`src/rtl/ps2_pkg.sv`:
```
// Shared definitions for the PS/2 keyboard controller slice.
//   - Set-2 prefix / modifier scan codes and the protocol bytes that are dropped
//   - Sequencer state encoding
//   - Bit positions inside the 4-bit modifier vector {caps, alt, ctrl, shift}
package ps2_pkg;

  localparam logic [7:0] PFX_EXT   = 8'hE0;
  localparam logic [7:0] PFX_BRK   = 8'hF0;
  localparam logic [7:0] PFX_PAUSE = 8'hE1;

  localparam logic [7:0] SC_LSHIFT = 8'h12;
  localparam logic [7:0] SC_RSHIFT = 8'h59;
  localparam logic [7:0] SC_CTRL   = 8'h14;
  localparam logic [7:0] SC_ALT    = 8'h11;
  localparam logic [7:0] SC_CAPS   = 8'h58;

  // Protocol / status bytes that never become key events
  localparam logic [7:0] SC_NUL     = 8'h00;
  localparam logic [7:0] SC_BAT_OK  = 8'hAA;
  localparam logic [7:0] SC_ECHO    = 8'hEE;
  localparam logic [7:0] SC_ACK     = 8'hFA;
  localparam logic [7:0] SC_BAT_ERR = 8'hFC;
  localparam logic [7:0] SC_DIAG    = 8'hFD;
  localparam logic [7:0] SC_RESEND  = 8'hFE;
  localparam logic [7:0] SC_ERR     = 8'hFF;

  typedef enum logic [1:0] {
    IDLE,
    POP,
    GAP,
    EMIT
  } state_e;

  localparam int unsigned MOD_SHIFT = 0;
  localparam int unsigned MOD_CTRL  = 1;
  localparam int unsigned MOD_ALT   = 2;
  localparam int unsigned MOD_CAPS  = 3;

  function automatic logic is_drop(input logic [7:0] b);
    case (b)
      SC_NUL, SC_BAT_OK, SC_ECHO, SC_ACK,
      SC_BAT_ERR, SC_DIAG, SC_RESEND, SC_ERR: is_drop = 1'b1;
      default:                                is_drop = 1'b0;
    endcase
  endfunction

endpackage

```
`src/rtl/ps2_mod_tracker.sv`:
```
// Modifier-key state tracker.
// Ports:
//   clk, rst_n   clock, asynchronous active-low reset
//   code_i       scan code with prefixes stripped
//   ext_i        code was preceded by E0
//   brk_i        code is a release (preceded by F0)
//   strobe_i     apply code_i/ext_i/brk_i this cycle
//   mods_o       current {caps, alt, ctrl, shift}
//   mods_nxt_o   {caps, alt, ctrl, shift} as they will be after this strobe
module ps2_mod_tracker
  import ps2_pkg::*;
(
  input  logic       clk,
  input  logic       rst_n,
  input  logic [7:0] code_i,
  input  logic       ext_i,
  input  logic       brk_i,
  input  logic       strobe_i,
  output logic [3:0] mods_o,
  output logic [3:0] mods_nxt_o
);

  logic lsh_q, rsh_q, lctl_q, rctl_q, lalt_q, ralt_q, caps_q, caps_down_q;
  logic lsh_d, rsh_d, lctl_d, rctl_d, lalt_d, ralt_d, caps_d, caps_down_d;
  logic make;

  always_comb begin
    lsh_d       = lsh_q;
    rsh_d       = rsh_q;
    lctl_d      = lctl_q;
    rctl_d      = rctl_q;
    lalt_d      = lalt_q;
    ralt_d      = ralt_q;
    caps_d      = caps_q;
    caps_down_d = caps_down_q;
    make        = !brk_i;
    if (strobe_i) begin
      if (code_i == SC_LSHIFT && !ext_i) lsh_d = make;
      if (code_i == SC_RSHIFT && !ext_i) rsh_d = make;
      if (code_i == SC_CTRL) begin
        if (ext_i) rctl_d = make;
        else       lctl_d = make;
      end
      if (code_i == SC_ALT) begin
        if (ext_i) ralt_d = make;
        else       lalt_d = make;
      end
      if (code_i == SC_CAPS) begin
        // caps_down masks typematic repeats so only the first make toggles
        if (make && !caps_down_q) caps_d = !caps_q;
        caps_down_d = make;
      end
    end
  end

  always_ff @(posedge clk or negedge rst_n) begin
    if (!rst_n) begin
      lsh_q       <= 1'b0;
      rsh_q       <= 1'b0;
      lctl_q      <= 1'b0;
      rctl_q      <= 1'b0;
      lalt_q      <= 1'b0;
      ralt_q      <= 1'b0;
      caps_q      <= 1'b0;
      caps_down_q <= 1'b0;
    end else begin
      lsh_q       <= lsh_d;
      rsh_q       <= rsh_d;
      lctl_q      <= lctl_d;
      rctl_q      <= rctl_d;
      lalt_q      <= lalt_d;
      ralt_q      <= ralt_d;
      caps_q      <= caps_d;
      caps_down_q <= caps_down_d;
    end
  end

  always_comb begin
    mods_o                = '0;
    mods_o[MOD_SHIFT]     = lsh_q | rsh_q;
    mods_o[MOD_CTRL]      = lctl_q | rctl_q;
    mods_o[MOD_ALT]       = lalt_q | ralt_q;
    mods_o[MOD_CAPS]      = caps_q;
    mods_nxt_o            = '0;
    mods_nxt_o[MOD_SHIFT] = lsh_d | rsh_d;
    mods_nxt_o[MOD_CTRL]  = lctl_d | rctl_d;
    mods_nxt_o[MOD_ALT]   = lalt_d | ralt_d;
    mods_nxt_o[MOD_CAPS]  = caps_d;
  end

endmodule

```
`src/rtl/ps2_kbd_ctrl.sv`:
```
// PS/2 keyboard scan-code sequencer: pops Set-2 bytes from the receiver FIFO,
// strips E0/F0/E1 prefixes, drops protocol bytes, tracks modifiers and
// presents one key event at a time through a valid/ack register.
// Ports:
//   clk, clrn            clock, asynchronous active-low reset
//   kbd_ready/kbd_data   FIFO not-empty flag and head byte
//   kbd_overflow         FIFO overflow flag
//   kbd_rdn              FIFO read strobe, active low
//   evt_valid/evt_ack    event handshake to the CPU
//   evt_code/ext/brk     decoded key event
//   evt_mods             {caps, alt, ctrl, shift} after this event
//   ovf_sticky/ovf_clr   sticky overflow flag and its clear
module ps2_kbd_ctrl
  import ps2_pkg::*;
#(
  parameter int unsigned PAUSE_SKIP = 7,
  parameter logic [7:0]  PAUSE_CODE = 8'hE1
) (
  input  logic       clk,
  input  logic       clrn,
  input  logic       kbd_ready,
  input  logic [7:0] kbd_data,
  input  logic       kbd_overflow,
  output logic       kbd_rdn,
  output logic       evt_valid,
  output logic [7:0] evt_code,
  output logic       evt_ext,
  output logic       evt_brk,
  output logic [3:0] evt_mods,
  input  logic       evt_ack,
  output logic       ovf_sticky,
  input  logic       ovf_clr
);

  localparam int unsigned SKW = $clog2(PAUSE_SKIP + 1);

  state_e         state_q;
  logic [7:0]     byte_q;
  logic           ext_f_q, brk_f_q;
  logic [SKW-1:0] skip_q;
  logic           ovf_prev_q;
  logic           rdn_q;
  logic           evt_valid_q, evt_ext_q, evt_brk_q, ovf_q;
  logic [7:0]     evt_code_q;
  logic [3:0]     evt_mods_q;

  logic           key_byte, trk_strobe;
  logic [3:0]     trk_mods, trk_mods_nxt;

  // A byte becomes a key event only if no earlier parse rule claims it
  always_comb begin
    key_byte = (skip_q == '0) &&
               (byte_q != PFX_PAUSE) && (byte_q != PFX_EXT) && (byte_q != PFX_BRK) &&
               !is_drop(byte_q) &&
               !(ext_f_q && (byte_q == SC_LSHIFT || byte_q == SC_RSHIFT));
    trk_strobe = (state_q == GAP) && key_byte;
  end

  ps2_mod_tracker u_mods (
    .clk        (clk),
    .rst_n      (clrn),
    .code_i     (byte_q),
    .ext_i      (ext_f_q),
    .brk_i      (brk_f_q),
    .strobe_i   (trk_strobe),
    .mods_o     (trk_mods),
    .mods_nxt_o (trk_mods_nxt)
  );

  always_ff @(posedge clk or negedge clrn) begin
    if (!clrn) begin
      state_q     <= IDLE;
      byte_q      <= '0;
      ext_f_q     <= 1'b0;
      brk_f_q     <= 1'b0;
      skip_q      <= '0;
      ovf_prev_q  <= 1'b0;
      rdn_q       <= 1'b1;
      evt_valid_q <= 1'b0;
      evt_code_q  <= '0;
      evt_ext_q   <= 1'b0;
      evt_brk_q   <= 1'b0;
      evt_mods_q  <= '0;
      ovf_q       <= 1'b0;
    end else begin
      unique case (state_q)
        IDLE: begin
          if (kbd_ready && !evt_valid_q) begin
            state_q <= POP;
            rdn_q   <= 1'b0;
          end
        end
        POP: begin
          byte_q  <= kbd_data;
          rdn_q   <= 1'b1;
          state_q <= GAP;
        end
        GAP: begin
          state_q <= IDLE;
          if (skip_q != '0) begin
            skip_q <= skip_q - SKW'(1);
            if (skip_q == SKW'(1)) begin
              evt_code_q  <= PAUSE_CODE;
              evt_ext_q   <= 1'b0;
              evt_brk_q   <= 1'b0;
              evt_mods_q  <= trk_mods;
              evt_valid_q <= 1'b1;
              state_q     <= EMIT;
            end
          end else if (byte_q == PFX_PAUSE) begin
            skip_q  <= SKW'(PAUSE_SKIP);
            ext_f_q <= 1'b0;
            brk_f_q <= 1'b0;
          end else if (byte_q == PFX_EXT) begin
            ext_f_q <= 1'b1;
          end else if (byte_q == PFX_BRK) begin
            brk_f_q <= 1'b1;
          end else begin
            ext_f_q <= 1'b0;
            brk_f_q <= 1'b0;
            if (key_byte) begin
              evt_code_q  <= byte_q;
              evt_ext_q   <= ext_f_q;
              evt_brk_q   <= brk_f_q;
              evt_mods_q  <= trk_mods_nxt;
              evt_valid_q <= 1'b1;
              state_q     <= EMIT;
            end
          end
        end
        EMIT: begin
          if (evt_ack) begin
            evt_valid_q <= 1'b0;
            state_q     <= IDLE;
          end
        end
        default: state_q <= IDLE;
      endcase

      // Overflow resync placed last so it overrides any prefix set by GAP this cycle
      ovf_prev_q <= kbd_overflow;
      if (kbd_overflow && !ovf_prev_q) begin
        ext_f_q <= 1'b0;
        brk_f_q <= 1'b0;
        skip_q  <= '0;
      end

      if (kbd_overflow)  ovf_q <= 1'b1;
      else if (ovf_clr)  ovf_q <= 1'b0;
    end
  end

  assign kbd_rdn    = rdn_q;
  assign evt_valid  = evt_valid_q;
  assign evt_code   = evt_code_q;
  assign evt_ext    = evt_ext_q;
  assign evt_brk    = evt_brk_q;
  assign evt_mods   = evt_mods_q;
  assign ovf_sticky = ovf_q;

endmodule

```
`config.mk`:
```
export PLATFORM = ihp-sg13g2
export DESIGN_NAME = ps2_kbd_ctrl
export DESIGN_NICKNAME = d
export VERILOG_FILES = /design/src/rtl/ps2_pkg.sv /design/src/rtl/ps2_mod_tracker.sv /design/src/rtl/ps2_kbd_ctrl.sv
export SDC_FILE = /design/constraint.sdc
export NUM_CORES = 1
export LEC_CHECK = 0
export ABC_CLOCK_PERIOD_IN_PS = 4400
export BUFFER_PORTS_ARGS = -buffer_cell sg13g2_buf_1
export CAP_MARGIN = 0
export CORE_MARGIN = 17
export CORE_UTILIZATION = 50
export DETAILED_ROUTE_END_ITERATION = 7
export GPL_ROUTABILITY_DRIVEN = 0
export GPL_TIMING_DRIVEN = 0
export PLACE_DENSITY_LB_ADDON = 0.08
export SLEW_MARGIN = 25
export SYNTH_ARGS = -nofsm -noshare
export SYNTH_HDL_FRONTEND = slang
export SYNTH_SLANG_ARGS = --single-unit
export TNS_END_PERCENT = 1
```
`constraint.sdc`:
```
create_clock -name clk -period 4.4 [get_ports clk]
set_clock_uncertainty 0.1 [all_clocks]
set_input_delay 0.88 -clock clk [delete_from_list [all_inputs] [get_ports clk]]
set_output_delay 0.88 -clock clk [all_outputs]
set_load 0.05 [all_outputs]
```
==> impl_metrics.py, run 1 <==
metrics = {
    "placed_design": {
        "port_buffers": 30,
        "hpwl_microns": 4600,
        "place_ws_ps": 2170,
    },
    "routing": {
        "via_per_inst": 6.21,
        "vias": 1485,
        "route.metal3.wl_microns": 2690,
        "wl_per_cell_microns": 25.1,
        "first_pass_iters": 4,
        "route.metal4.wl_microns": 186,
        "metal2_length_microns": 3110,
        "drtIter0Drc": 170,
        "drtAntennaViolNets": 0,
        "drc": 0,
        "wirelength_microns": 5990,
    },
    "clock_tree": {
        "cts_tree": "built",
        "clock-sinks": 41,
        "clkTransAtPathRegs_ps": 40,
        "cts_root_buffer": "buf_4",
        "cts_hold_buffers": 0,
        "htreeDepth": 3,
        "cts_resized": 0,
        "cts_setup_buffers": 0,
        "cts_made_buffers": 9,
        "clk_latency_ps": 220,
        "cts.path.max_buffers": 2,
    },
    "global_routing": {
        "grt_antenna_before_repair": 0,
        "grt.overflow.total": 0,
        "grt_pass1_vias": 1565,
        "grt_max_degree": 9,
        "grt_first_pass_wirelength_microns": 10100,
        "track_usage_pct": 6.55,
    },
    "floorplanning": {
        "die_h_microns": 119,
        "die_width_microns": 119,
        "die_area_sq_um": 14100,
        "io_pins": 31,
        "std_cell_rows": 21,
        "taps": 0,
        "core-area_sq_um": 6670,
        "start_util_pct": 53.6,
    },
    "logic_synthesis": {
        "synth_area_leaders": "dfrbpq_1 (56%), mux2_1 (10%), nor2_1 (4.5%)",
        "synth_top_area_share_pct": 56.2,
        "ys_seq_area_share_pct": 56.2,
        "synth_area_per_cell_sq_um": 19.5,
        "synth_cells": 183,
        "synthesis.area_sq_um": 3580,
        "netlist.top_cell.by_area": "dfrbpq_1",
        "ys.flop_type": "dfrbpq_1",
        "synth_seq_cells": 41,
        "ys_top_cells_by_count": "dfrbpq_1 (41), nor2_1 (22), mux2_1 (20), inv_1 (11)",
        "yosysMostFrequentCell": "dfrbpq_1",
        "synth_cell_types": 31,
        "yosysWarnings": 1,
        "synth_fp_nets": 197,
    },
    "sta": {
        "drv_fanout": 0,
        "max_clock_freq_mhz": 439,
        "fin_crit_sh_pct": 51.8,
        "grt_setup_unrepaired": "false",
        "setup_tns_ps": 0,
        "fin_ws_ps": 2120,
        "tightest_slew_ps": 675,
        "slew_headroom_pct": 73.1,
        "finalCriticalPeriod_ps": 2280,
        "slew_violations": 0,
        "finalHoldViolCount": 0,
        "setup_viol": 0,
    },
    "critical_path": {
        "worstSetupPathType": "reg2reg",
        "arrival_ps": 2290,
        "startpoint_type": "register",
        "required_ps": 4410,
        "crit_path_max_fanout": 8,
        "worst_setup_path_end_kind": "register",
    },
    "power_and_ir_drop": {
        "p_leak_nw": 186,
        "peakVddDrop_mv": 1.17,
        "p_per_area_nw_per_um2": 355,
    },
    "outcome": {
        "status": "finished, final reports clean",
    },
    "job": {
        "cap_violations": 0,
    },
    "finish": {
        "syn_to_final_growth_pct": 12.8,
        "nets": 248,
        "layout-drive-gt1-share_pct": 7.95,
        "n_antenna_cell": 0,
    },
    "min_path": {
        "worstHoldPathType": "reg2reg",
    },
}
[placed cells by master, fill, tap and decap left out, drive strengths merged]
| cell type | count |
|---|---|
| or4 | 2 |
| nand2b | 8 |
| inv | 18 |
| nand4 | 4 |
| nor4 | 7 |
| nand2 | 7 |
| nor2 | 22 |
| a21oi | 9 |
| dfrbpq | 41 |
| nor2b | 6 |
| xnor2 | 1 |
| a22oi | 1 |
| o21ai | 7 |
| nand3b | 3 |
| nor3 | 9 |
| and2 | 5 |
| buf | 53 |
| or2 | 1 |
| and4 | 1 |
| mux2 | 23 |
| and3 | 2 |
| nand3 | 5 |
| xor2 | 2 |
| a21o | 2 |
[final timing paths]
check / from / to / slack [ps] / depth (start not counted)
worst max-delay path: byte_q[4] / evt_brk / 2120 / 11
worst min-delay path: evt_ext / evt_ext / 200 / 2
worst max register to register: byte_q[4] / evt_brk / 2120 / 11
worst min register to register: evt_ext / evt_ext / 200 / 2
max in group asynchronous: clrn / skip_q[2] / 2740 / 4
min in group asynchronous: clrn / u_mods.caps_q / 880 / 2
[kinds of logic after synthesis]
logic type	count (synthesis)	share of synthesized area, %
and+or+nand+nor	82	21.7
DFF	41	56.2
muxes	23	11.8
AOI/OAI and AO/OA	19	5.07
buffers and inverters	15	4.06
xor gates and xnor gates	3	1.22
[per-layer routing]
metal	vias to the layer above	share of wire [%]	GRT usage, %
Metal5	-	0	0
Metal4	0	3.1	0.101
Metal3	34	45	9.95
Metal2	669	52	17.0
Metal1	782	-	-
[final cells by class]
class | count | area (sq um)
Buffer | 4 | 85.3
Clock buffer | 9 | 131
Clock inverter | 7 | 38.1
Fill cell | 346 | 2630
Inverter | 11 | 59.9
Multi-Input combinational cell | 127 | 1420
Sequential cell | 41 | 2010
Timing Repair Buffer | 40 | 290
[state kept, by name, summed over array words and instances, names as in the netlist, 2 cells and up]
register / count
evt_mods: 4
state_q: 2
evt_code: 8
skip_q: 3
byte_q: 8
[worst max-delay path, cell delays in order, from the launching register on]
cell	delay [ps]
dfrbpq_1	170
buf_2	70
buf_1	160
inv_1	160
and4_1	130
nand3b_1	180
nor4_2	430
or2_1	190
buf_8	90
buf_16	70
buf_1	190
mux2_1	210
[stage by stage]
| step | power [W] | util (%) | hold slack, ps | instance area, sq um | cells |
|---|---|---|---|---|---|
| floorplan | 0.00115 | - | 166 | 3580 | 183 |
| global placement | 0.00125 | 56.9 | 186 | 3790 | 213 |
| detailed placement | 0.00127 | 58.0 | 190 | 3870 | 223 |
| CTS | 0.00144 | 60.5 | 202 | 4040 | 239 |
| global route | 0.00152 | 60.5 | 224 | 4040 | 239 |
| finish | 0.00143 | 60.5 | 198 | 4040 | 239 |
[power breakdown]
group	total, W	internal (W)	switching, W
sequential	0.000773	0.000700	0.0000725
combinational	0.000494	0.000210	0.000284
clock	0.000167	0.0000799	0.0000873
(Power assumes the default switching activity.)
==> run 2: changes to the inputs <==
--- a/config.mk
+++ b/config.mk
@@ -5,7 +5,7 @@
 export SDC_FILE = /design/constraint.sdc
 export NUM_CORES = 1
 export LEC_CHECK = 0
-export ABC_CLOCK_PERIOD_IN_PS = 4400
+export ABC_CLOCK_PERIOD_IN_PS = 2200
 export BUFFER_PORTS_ARGS = -buffer_cell sg13g2_buf_1
 export CAP_MARGIN = 0
 export CORE_MARGIN = 17
==> constraint.sdc (replaced) <==
create_clock -name clk -period 2.2 [get_ports clk]
set_clock_uncertainty 0.1 [all_clocks]
set_input_delay 0.44 -clock clk [delete_from_list [all_inputs] [get_ports clk]]
set_output_delay 0.44 -clock clk [all_outputs]
set_load 0.05 [all_outputs]
==> run 2 against run 1 <==
Compared with the run above: combinational power grew 100%; register-to-register slack lost 1900 ps; critical path depth did not move; final cell count increased by 0.42%; critical path type unchanged; largest cell class unchanged.
==> impl_metrics.py, run 2 (synthesis results as in run 1) <==
metrics = {
    "outcome": {
        "status": "finished, final reports clean",
    },
    "finish": {
        "syn_to_final_growth_pct": 13.0,
        "n_antenna_cell": 0,
        "fill_cells": 347,
        "final_common_cell": "buf_1",
        "layout_common_cells": "buf_1 (42), dfrbpq_1 (41), nor2_1 (22)",
        "nets": 249,
        "layout-drive-gt1-share_pct": 7.92,
    },
    "critical_path": {
        "worstSetupPathType": "reg2reg",
        "arrival_ps": 2010,
        "cpMostUsedCell": "buf_1",
        "crit_chain": "buf_2 > buf_1 > inv_1 > and4_1 > nand3b_1 > nor4_2 > or2_1 > buf_8 > buf_16 > buf_1 > mux2_1",
        "r2r-end": "evt_brk",
        "required_ps": 2210,
        "reg2regPathDepth": 11,
        "timing.rr.start": "byte_q[4]",
        "crit_path_max_fanout": 8,
        "cp_top_family": "buffers and inverters",
        "crit_path_start": "byte_q[4]",
        "slowest_delay_ps": 210,
        "startpoint_type": "register",
        "reg2reg_setup_slack_ps": 200,
        "worstPathBufferInverterCount": 6,
        "worst_setup_path_end_kind": "register",
        "critPathSlowestCell": "nor4_2",
    },
    "power_and_ir_drop": {
        "finalPower_w": 0.00287,
        "p_leak_nw": 186,
        "p_per_area_nw_per_um2": 710,
        "peakVddDrop_mv": 2.34,
    },
    "placed_design": {
        "hpwl_microns": 4600,
        "port_buffers": 30,
    },
    "floorplanning": {
        "io_pins": 31,
        "die_h_microns": 119,
        "die_width_microns": 119,
        "start_util_pct": 53.6,
        "std_cell_rows": 21,
        "core-area_sq_um": 6670,
        "die_area_sq_um": 14100,
        "taps": 0,
    },
    "min_path": {
        "holdPathEnd": "evt_ext",
        "hp-start": "evt_ext",
        "worstHoldPathType": "reg2reg",
        "hold_depth": 2,
    },
    "clock_tree": {
        "cts_resized": 0,
        "cts.path.max_buffers": 2,
        "clkTransAtPathRegs_ps": 40,
        "cts_made_buffers": 9,
        "clock-sinks": 41,
        "cts_tree": "built",
        "clk_latency_ps": 220,
        "htreeDepth": 3,
        "cts_setup_buffers": 1,
        "cts_root_buffer": "buf_4",
        "cts_hold_buffers": 0,
    },
    "sta": {
        "setup_tns_ps": 0,
        "drv_fanout": 0,
        "max_clock_freq_mhz": 500,
        "finalHoldViolCount": 0,
        "finalCriticalPeriod_ps": 2000,
        "tightest_slew_ps": 645,
        "setup_viol": 0,
        "grt_setup_unrepaired": "false",
        "slew_violations": 0,
        "fin_crit_sh_pct": 91.0,
        "slew_headroom_pct": 74.3,
    },
    "routing": {
        "first_pass_iters": 4,
        "drc": 0,
        "drtIter0Drc": 124,
        "wirelength_microns": 6020,
        "drtAntennaViolNets": 0,
        "via_per_inst": 6.23,
        "wl_per_cell_microns": 25.1,
        "vias": 1496,
    },
    "global_routing": {
        "grt_first_pass_wirelength_microns": 10100,
        "grt_antenna_before_repair": 0,
        "grt_pass1_vias": 1565,
        "grt_max_degree": 9,
        "track_usage_pct": 6.58,
        "grt.overflow.total": 0,
    },
    "job": {
        "cap_violations": 0,
    },
}
[run 2: power breakdown]
| part | internal [W] | switching (W) | total [W] |
|---|---|---|---|
| logic | 0.000421 | 0.000571 | 0.000992 |
| clock network | 0.000160 | 0.000173 | 0.000333 |
| registers | 0.00140 | 0.000146 | 0.00155 |
[run 2: how the worst max path moves through the flow]
stage,end,slack (ps),cells after the start
floorplan,evt_brk,580,8
detailed placement,evt_brk,-30,11
global placement,evt_brk,280,8
finish,evt_brk,200,11
global route,evt_brk,70,11
CTS,evt_brk,220,11
[run 2: stage by stage]
stage | setup WS [ps] | hold WS (ps) | cells | utilization [%] | area [sq um]
after detailed placement | -32.0 | 190 | 223 | 58.0 | 3870
final | 198 | 199 | 240 | 60.6 | 4040
after global placement | 281 | 186 | 213 | 56.9 | 3790
after global routing | 71.6 | 189 | 240 | 60.6 | 4040
after floorplan | 585 | 166 | 183 | - | 3580
after CTS | 220 | 202 | 240 | 60.6 | 4040
[run 2: area by class of cell]
type	instances	area, sq um	area share [%]
Timing Repair Buffer	41	298	7.36
Inverter	11	59.9	1.48
Buffer	4	85.3	2.11
Multi-Input combinational cell	127	1420	35.2
Sequential cell	41	2010	49.7
Clock buffer	9	131	3.23
Clock inverter	7	38.1	0.943
[run 2: routing by layer]
layer   global-route usage, %  vias up  wire [microns]
Metal5                      0        -               0
Metal4                  0.101        0             158
Metal3                   9.90       37            2680
Metal2                   17.2      675            3180
Metal1                      -      784               -
[run 2: worst register-to-register path: stages (launching register included)]
cell,delay (ps)
dfrbpq_1,170
buf_2,70
buf_1,160
inv_1,160
and4_1,130
nand3b_1,180
nor4_2,210
or2_1,140
buf_8,90
buf_16,70
buf_1,190
mux2_1,210
==> run 3: changes to the inputs <==
--- a/config.mk
+++ b/config.mk
@@ -7,7 +7,7 @@
 export LEC_CHECK = 0
 export ABC_CLOCK_PERIOD_IN_PS = 2200
 export BUFFER_PORTS_ARGS = -buffer_cell sg13g2_buf_1
-export CAP_MARGIN = 0
+export CAP_MARGIN = 20
 export CORE_MARGIN = 17
 export CORE_UTILIZATION = 50
 export DETAILED_ROUTE_END_ITERATION = 7
==> constraint.sdc (replaced) <==
create_clock -name clk -period 2.2 [get_ports clk]
set_clock_uncertainty 0.1 [all_clocks]
set_input_delay 0.22 -clock clk [delete_from_list [all_inputs] [get_ports clk]]
set_output_delay 0.22 -clock clk [all_outputs]
set_load 0.05 [all_outputs]
==> run 3 against run 2 <==
Compared with the run above: non-clock buffer count up 1; routed wire length down 0.28%; via count down 0.53%; worst hold slack worse by 150 ps; setup slack worse by 2.2 ps; first-iteration DRC count up 18%; final cell count up 0.42%; clock power about the same; flip-flop and latch count unchanged; global-route usage about the same; combinational power about the same; count of clock-buffer cells in the layout unchanged; largest cell class unchanged; largest power group unchanged; highest routed layer unchanged.
==> impl_metrics.py, run 3 (synthesis results as in run 1) <==
metrics = {
    "critical_path": {
        "worstPathBufferInverterCount": 6,
        "r2r-end": "evt_brk",
        "slowest_delay_ps": 210,
        "crit_chain": "buf_2 > buf_1 > inv_1 > and4_1 > nand3b_1 > nor4_2 > or2_1 > buf_8 > buf_16 > buf_1 > mux2_1",
        "reg2reg_setup_slack_ps": 200,
        "worstSetupPathType": "reg2reg",
        "crit_path_max_fanout": 8,
        "worst_setup_path_end_kind": "register",
        "cpMostUsedCell": "buf_1",
        "timing.rr.start": "byte_q[4]",
        "required_ps": 2210,
        "worstSetupEndpoint": "evt_brk",
        "critPathSlowestCell": "nor4_2",
        "cp.depth": 11,
        "cp_top_family": "buffers and inverters",
        "crit_path_start": "byte_q[4]",
        "reg2regPathDepth": 11,
        "arrival_ps": 2010,
        "startpoint_type": "register",
    },
    "global_routing": {
        "grt_first_pass_wirelength_microns": 10100,
        "grt.overflow.total": 0,
        "grt_max_degree": 9,
        "track_usage_pct": 6.59,
        "grt_pass1_vias": 1567,
        "grt_antenna_before_repair": 0,
    },
    "sta": {
        "tightest_slew_ps": 653,
        "slew_headroom_pct": 73.9,
        "whs_ps": 51.2,
        "fin_crit_sh_pct": 91.1,
        "max_clock_freq_mhz": 499,
        "setup_tns_ps": 0,
        "slew_violations": 0,
        "finalHoldViolCount": 0,
        "setup_viol": 0,
        "grt_setup_unrepaired": "false",
        "finalCriticalPeriod_ps": 2000,
        "drv_fanout": 0,
    },
    "finish": {
        "n_antenna_cell": 0,
        "layout-drive-gt1-share_pct": 7.88,
        "syn_to_final_growth_pct": 13.5,
        "fill_cells": 346,
        "layout.cells.non_filler": 241,
        "final_common_cell": "buf_1",
        "layout_common_cells": "buf_1 (42), dfrbpq_1 (41), nor2_1 (22)",
        "seqCellArea_sq_um": 2010,
        "multi_input_area_sq_um": 1420,
        "nets": 250,
    },
    "power_and_ir_drop": {
        "intPower_w": 0.00198,
        "p_clk_share_pct": 11.6,
        "switching_share_pct": 31.0,
        "p_switching_w": 0.000890,
        "p_leak_nw": 185,
        "peakVddDrop_mv": 2.34,
        "finalPower_w": 0.00287,
        "p_comb_share_pct": 34.5,
        "power_frac_seq_pct": 53.9,
        "p_per_area_nw_per_um2": 708,
    },
    "outcome": {
        "status": "finished, final reports clean",
    },
    "routing": {
        "wirelength_microns": 6000,
        "wl_per_cell_microns": 24.9,
        "vias": 1488,
        "drc": 0,
        "drtAntennaViolNets": 0,
        "via_per_inst": 6.17,
        "drtIter0Drc": 146,
        "first_pass_iters": 4,
    },
    "floorplanning": {
        "die_h_microns": 119,
        "io_pins": 31,
        "die_width_microns": 119,
        "start_util_pct": 53.6,
        "die_area_sq_um": 14100,
        "std_cell_rows": 21,
        "taps": 0,
        "core-area_sq_um": 6670,
    },
    "placed_design": {
        "hpwl_microns": 4600,
        "port_buffers": 30,
        "dp.cells": 223,
    },
    "clock_tree": {
        "cts_root_buffer": "buf_4",
        "cts_tree": "built",
        "cts_made_buffers": 9,
        "cts.path.max_buffers": 2,
        "clock-sinks": 41,
        "clk_latency_ps": 220,
        "htreeDepth": 3,
        "clkTransAtPathRegs_ps": 40,
        "cts_resized": 0,
    },
    "min_path": {
        "worstHoldPathType": "in2reg",
    },
    "job": {
        "cap_violations": 0,
    },
}
run 3: power groups by stage:
stage	combinational (W)	clock [W]	sequential (W)
6_report	0.000991	0.000333	0.00155
5_1_grt	0.00108	0.000383	0.00158
4_1_cts	0.000996	0.000344	0.00155
3_5_place_dp	0.000987	0	0.00156
3_3_place_gp	0.000953	0	0.00155
2_1_floorplan	0.000588	0	0.00172
run 3: how the worst min path moves through the flow:
stage	depth (start not counted)	start	slack [ps]	endpoint
6_report	3	kbd_data[4]	50	byte_q[4]
5_1_grt	3	kbd_data[4]	50	byte_q[4]
4_1_cts	3	kbd_data[4]	50	byte_q[4]
3_5_place_dp	2	evt_ext	190	evt_ext
3_3_place_gp	1	state_q[0]	190	evt_valid
2_1_floorplan	0	kbd_overflow	150	ovf_prev_q
run 3: area by class of cell:
type	count	area share, %
Clock buffer	9	3.22
Timing Repair Buffer	42	7.73
Inverter	11	1.48
Buffer	4	2.10
Clock inverter	7	0.939
Sequential cell	41	49.5
Multi-Input combinational cell	127	35.0
run 3: layer usage:
metal | track usage, % | vias up | wire [microns]
Metal1 | - | 787 | -
Metal2 | 17.3 | 671 | 3210
Metal3 | 9.90 | 30 | 2660
Metal4 | 0.101 | 0 | 130
Metal5 | 0 | - | 0
run 3: per-stage QoR:
step / util (%) / instance area, sq um / worst slack, ps
2_1_floorplan: - / 3580 / 585
3_3_place_gp: 56.9 / 3790 / 281
3_5_place_dp: 58.0 / 3870 / -32.0
4_1_cts: 60.9 / 4060 / 220
5_1_grt: 60.9 / 4060 / 71.6
6_report: 60.9 / 4060 / 196
run 3: tightest hold or removal path: stages:
cell	delay, ps
buf_1	50
nand2_1	30
o21ai_1	40
run 3: what timing repair did:
| action | CTS | global route |
|---|---|---|
| setup endpoints to repair | 5 | 0 |
| setup buffers | 1 | 0 |
| hold buffers | 1 | 0 |
| hold endpoints to repair | 1 | 0 |
